--- config.mk ---
export PLATFORM = ihp-sg13g2
export DESIGN_NAME = mem_stage
export DESIGN_NICKNAME = d
export VERILOG_FILES = /design/src/rtl/riscv_cpu_pkg.sv /design/src/rtl/lsu_align.sv /design/src/rtl/mem_stage.sv
export SDC_FILE = /design/constraint.sdc
export NUM_CORES = 1
export LEC_CHECK = 0
export ABC_CLOCK_PERIOD_IN_PS = 1500
export BUFFER_PORTS_ARGS = -buffer_cell sg13g2_buf_4
export CAP_MARGIN = 20
export CORE_UTILIZATION = 30
export DETAILED_ROUTE_END_ITERATION = 16
export HOLD_SLACK_MARGIN = 0.08
export PLACE_DENSITY_LB_ADDON = 0.3
export RECOVER_POWER = 50
export SYNTH_ARGS = -nofsm -noshare
export SYNTH_HDL_FRONTEND = slang
export SYNTH_SLANG_ARGS = --single-unit
--- constraint.sdc ---
create_clock -name clk_i -period 1.5 [get_ports clk_i]
set_input_delay 0.3 -clock clk_i [delete_from_list [all_inputs] [get_ports clk_i]]
set_output_delay 0.3 -clock clk_i [all_outputs]
set_load 0.05 [all_outputs]
--- src/rtl/riscv_cpu_pkg.sv ---
// Shared types and widths for the RISC-V pipeline: EX->MEM and MEM->WB bundles,
// load/store size encoding and the LSU handshake states.
package riscv_cpu_pkg;

  localparam int DATA_WIDTH    = 32;
  localparam int ADDR_WIDTH    = 32;
  localparam int BE_WIDTH      = DATA_WIDTH / 8;
  localparam int RF_ADDR_WIDTH = 5;

  typedef enum logic [1:0] {
    MEM_B = 2'd0,
    MEM_H = 2'd1,
    MEM_W = 2'd2
  } mem_size_e;

  typedef enum logic {
    WB_ALU = 1'b0,
    WB_MEM = 1'b1
  } wb_sel_e;

  typedef enum logic [1:0] {
    IDLE        = 2'd0,
    WAIT_GNT    = 2'd1,
    WAIT_RVALID = 2'd2
  } lsu_state_e;

  typedef struct packed {
    logic                  req;
    logic                  we;
    mem_size_e             size;
    logic                  sign_ext;
    logic [DATA_WIDTH-1:0] wdata;
  } mem_ctrl_t;

  typedef struct packed {
    logic                     rf_we;
    logic [RF_ADDR_WIDTH-1:0] rf_waddr;
    wb_sel_e                  wb_sel;
  } wb_ctrl_t;

  typedef struct packed {
    mem_ctrl_t             mem_ctrl;
    logic [DATA_WIDTH-1:0] alu_result;
    wb_ctrl_t              wb_pipeline;
  } ex2mem_t;

  typedef struct packed {
    logic                     rf_we;
    logic [RF_ADDR_WIDTH-1:0] rf_waddr;
    logic [DATA_WIDTH-1:0]    wb_data;
  } mem2wb_t;

endpackage

--- src/rtl/lsu_align.sv ---
// Combinational byte-lane steering for the LSU: byte enables, store-data lane
// replication, load-data extraction/extension and the misalignment flag.
module lsu_align
  import riscv_cpu_pkg::*;
(
  input  mem_size_e             size,
  input  logic                  sign_ext,
  input  logic [1:0]            addr_lo,
  input  logic [DATA_WIDTH-1:0] wdata,
  input  logic [DATA_WIDTH-1:0] rdata,
  output logic [BE_WIDTH-1:0]   be,
  output logic [DATA_WIDTH-1:0] wdata_rep,
  output logic [DATA_WIDTH-1:0] rdata_ext,
  output logic                  misaligned
);

  logic [DATA_WIDTH-1:0] shifted;

  assign shifted = rdata >> {addr_lo, 3'b000};

  // Lane selection and extension per access size
  always_comb begin
    be         = {BE_WIDTH{1'b0}};
    wdata_rep  = wdata;
    rdata_ext  = shifted;
    misaligned = 1'b0;
    case (size)
      MEM_B: begin
        be        = 4'b0001 << addr_lo;
        wdata_rep = {BE_WIDTH{wdata[7:0]}};
        rdata_ext = {{(DATA_WIDTH-8){sign_ext & shifted[7]}}, shifted[7:0]};
      end
      MEM_H: begin
        be         = 4'b0011 << {addr_lo[1], 1'b0};
        wdata_rep  = {(BE_WIDTH/2){wdata[15:0]}};
        rdata_ext  = {{(DATA_WIDTH-16){sign_ext & shifted[15]}}, shifted[15:0]};
        misaligned = addr_lo[0];
      end
      MEM_W: begin
        be         = 4'b1111;
        misaligned = (addr_lo != 2'b00);
      end
      default: begin
        // Unused size encoding is rejected like a misaligned access
        misaligned = 1'b1;
      end
    endcase
  end

endmodule

--- src/rtl/mem_stage.sv ---
// MEM pipeline stage: drives the req/gnt/rvalid data bus for loads and stores,
// stalls upstream while a transaction is in flight and registers the WB bundle.
module mem_stage
  import riscv_cpu_pkg::*;
(
  input  logic                  clk_i,
  input  logic                  rst_ni,
  input  ex2mem_t               mem_pipeline_i,
  output mem2wb_t               wb_pipeline_o,
  output logic                  stall_o,
  output logic                  lsu_err_o,
  output logic                  data_req_o,
  input  logic                  data_gnt_i,
  input  logic                  data_rvalid_i,
  input  logic                  data_err_i,
  output logic                  data_we_o,
  output logic [BE_WIDTH-1:0]   data_be_o,
  output logic [ADDR_WIDTH-1:0] data_addr_o,
  output logic [DATA_WIDTH-1:0] data_wdata_o,
  input  logic [DATA_WIDTH-1:0] data_rdata_i
);

  mem_ctrl_t             ctrl;
  wb_ctrl_t              wbc;
  logic [DATA_WIDTH-1:0] alu;
  lsu_state_e            state_q, state_d;
  mem2wb_t               wb_q, wb_d;
  logic                  err_q, err_d;
  logic                  misaligned, aligned_op, complete;
  logic [DATA_WIDTH-1:0] load_data;

  assign ctrl = mem_pipeline_i.mem_ctrl;
  assign wbc  = mem_pipeline_i.wb_pipeline;
  assign alu  = mem_pipeline_i.alu_result;

  lsu_align u_align (
    .size      (ctrl.size),
    .sign_ext  (ctrl.sign_ext),
    .addr_lo   (alu[1:0]),
    .wdata     (ctrl.wdata),
    .rdata     (data_rdata_i),
    .be        (data_be_o),
    .wdata_rep (data_wdata_o),
    .rdata_ext (load_data),
    .misaligned(misaligned)
  );

  // Bus fields come straight from the held EX bundle, so they stay stable in WAIT_GNT
  assign data_addr_o = {alu[ADDR_WIDTH-1:2], 2'b00};
  assign data_we_o   = ctrl.we;
  assign aligned_op  = ctrl.req & ~misaligned;
  assign stall_o     = aligned_op & ~complete;

  // Handshake FSM next state and bus request
  always_comb begin
    state_d    = state_q;
    data_req_o = 1'b0;
    complete   = 1'b0;
    case (state_q)
      IDLE: begin
        if (aligned_op) begin
          data_req_o = 1'b1;
          state_d    = data_gnt_i ? WAIT_RVALID : WAIT_GNT;
        end else begin
          state_d = IDLE;
        end
      end
      WAIT_GNT: begin
        data_req_o = 1'b1;
        if (data_gnt_i) begin
          state_d = WAIT_RVALID;
        end else begin
          state_d = WAIT_GNT;
        end
      end
      WAIT_RVALID: begin
        if (data_rvalid_i) begin
          complete = 1'b1;
          state_d  = IDLE;
        end else begin
          state_d = WAIT_RVALID;
        end
      end
      default: state_d = IDLE;
    endcase
  end

  // Next WB bundle and error pulse
  always_comb begin
    wb_d  = '0;
    err_d = 1'b0;
    if (complete) begin
      wb_d.rf_waddr = wbc.rf_waddr;
      if (data_err_i) begin
        err_d = 1'b1;
      end else if (!ctrl.we) begin
        wb_d.rf_we   = wbc.rf_we;
        wb_d.wb_data = (wbc.wb_sel == WB_MEM) ? load_data : alu;
      end else begin
        wb_d.rf_we = 1'b0;
      end
    end else if (stall_o) begin
      wb_d = '0;
    end else if (ctrl.req) begin
      // Only a misaligned access reaches here: no bus cycle, write suppressed
      err_d = 1'b1;
    end else begin
      wb_d.rf_we    = wbc.rf_we;
      wb_d.rf_waddr = wbc.rf_waddr;
      wb_d.wb_data  = alu;
    end
  end

  // State and output registers
  always_ff @(posedge clk_i or negedge rst_ni) begin
    if (!rst_ni) begin
      state_q <= IDLE;
      wb_q    <= '0;
      err_q   <= 1'b0;
    end else begin
      state_q <= state_d;
      wb_q    <= wb_d;
      err_q   <= err_d;
    end
  end

  assign wb_pipeline_o = wb_q;
  assign lsu_err_o     = err_q;

endmodule

* Word-level counts from Yosys, hierarchy flattened
Index checks and enable logic that the tools add are counted.
** Storage, ports and cells
- Register bits :: 41
- Input port bits :: 113
- Output and inout port bits :: 110
** Operators by class
- Eq/ne operators :: 4
- Shift operators :: 3
- Mux-type cells :: 24
- Bitwise logic cells :: 6
- Reduce and logical (&&, ||, !) cells :: 3
** Operators by type and width (number)
- $pmux W32 S2 :: 2
- $mux W38 :: 3
- $mux W32 :: 3
- $shr A32 B5 Y32 :: 1
- $pmux W4 S3 :: 1
- $mux W1 :: 9
- $mux W2 :: 3
- $pmux W2 S3 :: 1
- $and A1 B1 Y1 :: 4
- $eq A2 B1 Y1 const B :: 2
- $eq A2 B2 Y1 const B :: 2
- $logic_not A2 Y1 :: 2
- $shl A1 B2 Y4 const A :: 1
- $shl A2 B2 Y4 const A :: 1
- $pmux W1 S3 :: 1
- $not A1 Y1 :: 2
- $pmux W1 S2 :: 1
- $reduce_bool A2 Y1 :: 1

* Longest topological paths before layout
Gate-level depths: netlist (run 1).
- Word-level depth :: 7
- Depth in mapped cells :: 8
- Depth with buffers taken out :: 4

* Modules after synthesis
A second synthesis (run 1) with hierarchy kept.
** Second synthesis, totals
- Cell total of the unflattened synthesis :: 502
- Area total of the unflattened synthesis :: 6703.9 sq um
** By module, submodules not included
- mem_stage :: times used 1, cells each 317, area each 4668.5 sq um, sequential area each 2008.5 sq um
- lsu_align :: times used 1, cells each 185, area each 2035.5 sq um, sequential area each 0.0 sq um

* Least setup slack after synthesis (run 1)
No wires, ideal clock.
- Path kind :: input -> output
- From :: input mem_pipeline_i[7] in the netlist's numbering
- To :: output data_be_o[1]
- Arrival :: 1162 ps
- Path slack :: 38 ps
- Stages :: 7
- Buffers on the path :: 3
- Cells stage by stage :: buf_4 -> buf_2 -> buf_2 -> nor2_1 -> nor2_1 -> nor2_1 -> a21oi_1
** Between the ends
- Longest elaborated chain between the ends :: 2
** RTL lines
- start, declared :: line mem_stage.sv:8 : input ex2mem_t mem_pipeline_i,
- $shl A1 B2 Y4 :: line lsu_align.sv:29 : be = 4'b0001 << addr_lo;
- $pmux W4 S3 :: line lsu_align.sv:27 : case (size)
- end, declared :: line mem_stage.sv:17 : output logic [BE_WIDTH-1:0] data_be_o,
No other way between the ends.

* Final worst setup path (run 1)
- From :: input mem_pipeline_i[72] in the netlist's numbering
- To :: output data_wdata_o[30]
** Between the ends
- Longest elaborated chain between the ends :: 2
- Elaborated cells on any way between the ends :: 3
** RTL lines
- $eq A2 B1 Y1 or $logic_not A2 Y1 (tied branches) :: line lsu_align.sv:27
- $pmux W32 S2 * :: line lsu_align.sv:27
- end, declared :: line mem_stage.sv:19 : output logic [DATA_WIDTH-1:0] data_wdata_o,
Mark *: on every way between the ends. The rest lies on a longest branch, timed or not.

==> run_results.csv, run 1 <==
group,metric,value,unit
run_status,status,"finished clean",
clock_tree,cts_max_level,3,
critical_path,worstSetupPathDepth,6,
critical_path,crit_fanout,8,
timing,worstMarginPinSlew,0.307,ns
critical_path,slowest_delay,0.17,ns
timing,finalMaxSlewViolations,0,
clock_tree,postCtsHoldBufs,0,
detailed_routing,wl_per_cell,30.7,um
synth,synth_comb_area_leader,"simple AND/OR/NAND/NOR gates",
timing,drv_fanout,0,
worst_hold_path,min_from,"data_gnt_i",
floorplan,die_h,166,um
grt,grt_max_degree,9,
synth,syn_inst,344,
timing,hold_viol_final,0,
layout,stdcell_count,557,
detailed_routing,final_antenna_net_count,0,
layout,fin_nets,665,
critical_path,crit_path_frequent_cell,"buf_4",
detailed_routing,drt_iter0_drc,126,
floorplan,start_util,30.8,%
critical_path,critical_path.top_delay_family,"buffers and inverters",
clock_tree,cts_resized,0,
floorplan,tap_cells,0,
critical_path,path_class,"input pin to primary output",
clock_tree,cts_buffers,9,
critical_path,worstReg2RegEnd,"wb_pipeline_o[25]",
layout,fillCellCount,1051,
timing,whs,0.200,ns
timing,fin_skew,0.0108,ns
placement,io_buffers,220,
layout,fin_area,7860,um2
grt,grt_pass1_wl,24.9,mm
clock_tree,path_clk_slew,0.04,ns
floorplan,dieWidth,166,um
floorplan,dieArea,27600,um2
power_and_ir_drop,p_total,0.00308,W
synth,yosysTopAreaCell,"dfrbpq_1",
timing,min_period,1.32,ns
worst_hold_path,hp-class,"input pin to register",
timing,tns,0,ns
detailed_routing,vias,2978,
synth,synth.avg_cell_area,15.0,um2
timing,fin_crit_sh,88.2,%
clock_tree,cts_sinks,41,
critical_path,critPathLaunchType,"input pin",
placement,gp_congestion,0.630,
synth,syn_area,5160,um2
synth,synth_ff_type,"dfrbpq_1",
critical_path,worst_path_max_delay_cell,"buf_1",
critical_path,crit_path_start,"mem_pipeline_i[72]",
detailed_routing,wl,17.1,mm
timing,rsz0062_at_grt,"no",
synth,muxShareOfSynthArea,15.2,%
layout,register_area,2010,um2
detailed_routing,metal3_wirelength,8.26,mm
synth,yosys_warnings,1,
clock_tree,clk_latency,0.24,ns
critical_path,worstSetupEndpointType,"primary output",
layout,syn2layout_area_growth,52.3,%
critical_path,rr_startpoint,"state_q[1]",
clock_tree,cts_root_buf,"buf_4",
floorplan,core_area,16800,um2
grt,grtUsageTotal,8.29,%
critical_path,crit_end,"data_wdata_o[30]",
critical_path,cp.arrival,1.02,ns
layout,drive_gt1_share,35.5,%
clock_tree,cts_tree,"done",
synth,synth_top_cell_area_share,38.9,%
detailed_routing,wl_metal4,235,um
timing,fmax,756,MHz
placement,hpwl,14.9,mm
critical_path,r2r_cells,6,
grt,globalRouteOverflowTotal,0,
layout,multi_input_area,2460,um2
floorplan,ios,223,
detailed_routing,drt_pass1_iterations,4,
synth,synthSimpleGateAreaFrac,18.0,%
synth,ys_seq_area_share,38.9,%
critical_path,path_buf_inv,4,
timing,relSlewSlack,87.7,%
power_and_ir_drop,power.density,392,nW/um2
timing,setup_violations,0,
grt,grt_pass1_vias,3176,
power_and_ir_drop,vdd_drop_max,0.0102,V
placement,placedCellCount,541,
critical_path,reg2reg_setup_slack,0.26,ns
synth,synthXorXnorAreaFrac,0,%
run,maxCapViolCount,0,
power_and_ir_drop,power.leakage,613,nW
detailed_routing,drc,0,
clock_tree,cts_setup_buffers,0,
synth,synth.area.top_cells,"dfrbpq_1 39%, mux2_1 14%, buf_1 7.2%",
detailed_routing,route.layer.metal2.wl,8.62,mm
clock_tree,clk_path_buf_depth,2,
synth,synth_cell_types,31,
layout,diodes,0,
detailed_routing,routed_via_density,5.35,
grt,antenna_found_initial,0,
synth,synth-compound-area-share,14.4,%
critical_path,cp_cell_sequence,"buf_4 > inv_1 > buf_1 > a21oi_1 > o21ai_1 > buf_4",
placement,place_area,8080,um2
floorplan,row_count,34,
critical_path,cp.required,1.20,ns
synth,synth_seq_cells,41,
[Yosys cell counts, types with 2 or more instances]
cell       n
nand3b_1   2
o21ai_1   19
nor3_1     5
or3_1      2
buf_4     10
nand3_1    7
buf_1     51
nand2_2   10
a22oi_1   26
and2_1    14
nand2_1   31
a21oi_1   29
mux2_1    39
nand2b_1  15
nor2_1     8
mux2_2     2
inv_1     13
buf_2      5
nor3_2     2
dfrbpq_1  41
nor2b_1    3
[worst min-delay path by stage]
stage | endpoint | slack (ns) | cells after the start
final | state_q[0] | 0.20 | 2
after global routing | state_q[0] | 0.18 | 2
after CTS | state_q[0] | 0.19 | 2
after detailed placement | state_q[1] | 0.35 | 2
after global placement | state_q[1] | 0.33 | 2
after floorplan | state_q[1] | 0.31 | 2
[where the power goes]
group	total (W)	switching, W	internal [W]
logic	0.000999	0.000590	0.000409
clock network	0.000505	0.000270	0.000235
registers	0.00158	0.0000150	0.00156
[state kept, by name, summed over array words and instances (netlist names)]
register / cells
state_q: 2
lsu_err_o: 1
wb_pipeline_o: 38
[stage by stage]
stage / utilization [%] / setup WS, ns
after CTS: 49.2 / 0.0922
after global placement: 48.2 / 0.158
after floorplan: - / 0.0382
after detailed placement: 48.2 / 0.104
after global routing: 46.8 / 0.0632
final: 46.8 / 0.176
[final cells by class]
cell class / instances / share of cell area [%]
Clock inverter: 7 / 0.485
Inverter: 14 / 0.993
Multi-Input combinational cell: 221 / 31.4
Sequential cell: 41 / 25.6
Tie cell: 2 / 0.185
Timing Repair Buffer: 263 / 39.7
Clock buffer: 9 / 1.66
[worst reg2reg max path, stage by stage (launching register included)]
cell and delay (ns):
dfrbpq_1 0.20, nand3b_1 0.18, buf_1 0.17, nor4_2 0.19
buf_1 0.21, a22oi_1 0.12, nand2_2 0.05
[placed cells by master, fill, tap and decap left out, types with 2 or more instances in the layout]
master and count:
or3_1 2, mux2_1 39, nand2_2 11, a21oi_1 29, buf_1 92, nand3b_1 2, a22oi_1 26, mux2_2 2
nand2_1 30, buf_2 5, dfrbpq_1 41, nor2b_1 3, nor3_2 2, buf_4 175, o21ai_1 19, and2_1 14
nor2_1 8, inv_1 20, nor3_1 5, nand2b_1 15, tielo 2, nand3_1 7
[cells by family (layout without fill, tap and decap cells)]
family | count (synthesis) | after routing
simple gates | 103 | 103
buf+inv | 81 | 293
compound gates | 76 | 76
mux | 42 | 42
flops | 41 | 41
other cells | 1 | 2
[layer usage]
layer   vias to the layer above  part of all wire (%)  global-route usage [%]
Metal3                       46                    48                    14.1
Metal5                        -                     0                       0
Metal1                     1586                     -                       -
Metal4                        0                   1.4                       0
Metal2                     1346                    50                    19.6
(Power assumes the default switching activity.)
==> inputs of run 2 (changes only) <==
Settings changed: ABC_CLOCK_PERIOD_IN_PS 1500 to 1200.
Clock period 1.5 ns to 1.2 ns, I/O delays scaled along.
==> run_results.csv, run 2 (synthesis gave the netlist of run 1 again) <==
group,metric,value,unit
floorplan,tap_cells,0,
detailed_routing,final_antenna_net_count,0,
grt,antenna_found_initial,0,
run_status,status,"finished clean",
grt,grt_max_degree,9,
placement,hpwl,15.1,mm
floorplan,ios,223,
layout,layout_commonest_cell,"buf_4",
power_and_ir_drop,p_int,0.00280,W
floorplan,row_count,34,
detailed_routing,drt_iter0_drc,141,
clock_tree,cts_buffers,9,
timing,rsz0062_at_grt,"no",
power_and_ir_drop,power_frac_seq,50.8,%
critical_path,cp.required,0.96,ns
clock_tree,cts_max_level,3,
power_and_ir_drop,p_sw,0.00109,W
floorplan,dieArea,27600,um2
run,maxCapViolCount,0,
detailed_routing,wl,17.1,mm
timing,hold_viol_final,0,
power_and_ir_drop,pwr-share-comb,33.4,%
timing,fin_skew,0.00568,ns
power_and_ir_drop,p_total,0.00389,W
critical_path,crit_path_start,"mem_pipeline_i[72]",
detailed_routing,routed_via_density,5.38,
critical_path,critPathLaunchType,"input pin",
floorplan,dieWidth,166,um
grt,grt_pass1_wl,25.3,mm
critical_path,slowest_delay,0.18,ns
layout,fin_nets,675,
detailed_routing,vias,3048,
power_and_ir_drop,power.share.clock,15.8,%
critical_path,cp_cell_sequence,"buf_4 > buf_1 > nor2_2 > buf_8 > mux2_2 > buf_4",
floorplan,die_h,166,um
critical_path,crit_path_frequent_cell,"buf_4",
layout,drive_gt1_share,39.9,%
timing,setup_violations,0,
timing,min_period,1.15,ns
timing,worstMarginPinSlew,0.232,ns
grt,globalRouteOverflowTotal,0,
timing,drv_fanout,0,
clock_tree,cts_root_buf,"buf_4",
critical_path,cp.arrival,0.91,ns
floorplan,core_area,16800,um2
grt,grt_pass1_vias,3369,
detailed_routing,drc,0,
timing,tns,0,ns
timing,fmax,871,MHz
power_and_ir_drop,vdd_drop_max,0.00514,V
detailed_routing,drt_pass1_iterations,4,
clock_tree,cts_sinks,41,
layout,diodes,0,
clock_tree,path_clk_slew,0.04,ns
timing,fin_crit_sh,95.6,%
clock_tree,clk_path_buf_depth,2,
power_and_ir_drop,power.leakage,610,nW
power_and_ir_drop,switching_share,28.1,%
critical_path,rr_startpoint,"state_q[0]",
critical_path,path_class,"input pin to primary output",
critical_path,path_buf_inv,4,
timing,relSlewSlack,90.8,%
layout,fillCellCount,996,
clock_tree,clk_latency,0.23,ns
floorplan,start_util,30.8,%
power_and_ir_drop,power.density,475,nW/um2
timing,fin_ws,0.0525,ns
placement,io_buffers,220,
critical_path,reg2reg_setup_slack,0.09,ns
placement,placedCellCount,549,
critical_path,r2r_cells,6,
layout,mostFrequentLayoutCells,"180 x buf_4, 83 x buf_1, 41 x dfrbpq_1, 37 x mux2_1, 30 x nand2_1",
critical_path,crit_end,"data_wdata_o[10]",
layout,fin_area,8190,um2
placement,place_area,8310,um2
timing,finalMaxSlewViolations,0,
layout,stdcell_count,567,
critical_path,crit_fanout,8,
layout,largest_register_ffs,38,
worst_hold_path,hp-class,"input pin to register",
detailed_routing,wl_per_cell,30.2,um
clock_tree,cts_tree,"done",
critical_path,worst_path_max_delay_cell,"mux2_2",
critical_path,worstSetupPathDepth,6,
critical_path,worstReg2RegEnd,"wb_pipeline_o[16]",
critical_path,worstSetupEndpointType,"primary output",
placement,gp_congestion,0.620,
placement,place_ws,-0.0312,ns
grt,grtUsageTotal,8.29,%
layout,syn2layout_area_growth,58.7,%
critical_path,critical_path.top_delay_family,"buffers and inverters",
## run 2: per-stage QoR
stage,util (%),hold WS (ns)
floorplan,-,0.293
global placement,49.5,0.332
detailed placement,49.5,0.335
CTS,50.7,0.127
global route,48.8,0.116
finish,48.8,0.145
## run 2: final cells by class
class	count	area, um2	share of cell area, %
clock buffers	9	131	1.60
clock inverters	7	38.1	0.465
inverters	14	78.0	0.953
multi-input cells	221	2500	30.6
flip-flops and latches	41	2010	24.5
tie cells	2	14.5	0.177
repair buffers	273	3420	41.7
## run 2: routing by layer
metal | vias up | track usage (%) | wire [um]
Metal1 | 1618 | - | -
Metal2 | 1391 | 19.8 | 8830
Metal3 | 37 | 13.9 | 8160
Metal4 | 2 | 0.0821 | 144
Metal5 | - | 0 | 13
## run 2: what timing repair did
action,CTS,global route
setup buffers,1,1
endpoints found under the setup margin,2,12
resized for setup,4,6
hold buffers,0,0
pin swaps,1,2
## run 2: how the worst min path moves through the flow
stage / start / end / slack [ns] / cells past startpoint
after detailed placement: state_q[0] / state_q[1] / 0.33 / 2
after global routing: data_gnt_i / state_q[0] / 0.12 / 2
after floorplan: data_gnt_i / state_q[0] / 0.29 / 1
final: data_gnt_i / state_q[0] / 0.15 / 2
after CTS: data_gnt_i / state_q[0] / 0.13 / 2
after global placement: state_q[0] / state_q[1] / 0.33 / 2
## run 2: worst register-to-register path, stage by stage (launching register included)
cell	delay [ns]
dfrbpq_1	0.19
nand3b_1	0.13
buf_2	0.11
or3_1	0.17
or3_2	0.25
buf_8	0.12
nand2_1	0.03
## run 2: power by group through the flow
stage	Clock [W]	Sequential [W]	Combinational (W)
after detailed placement	0	0.00200	0.00135
after global routing	0.000694	0.00198	0.00137
after floorplan	0	0.00215	0.000590
final	0.000617	0.00198	0.00130
after global placement	0	0.00200	0.00133
after CTS	0.000638	0.00198	0.00136
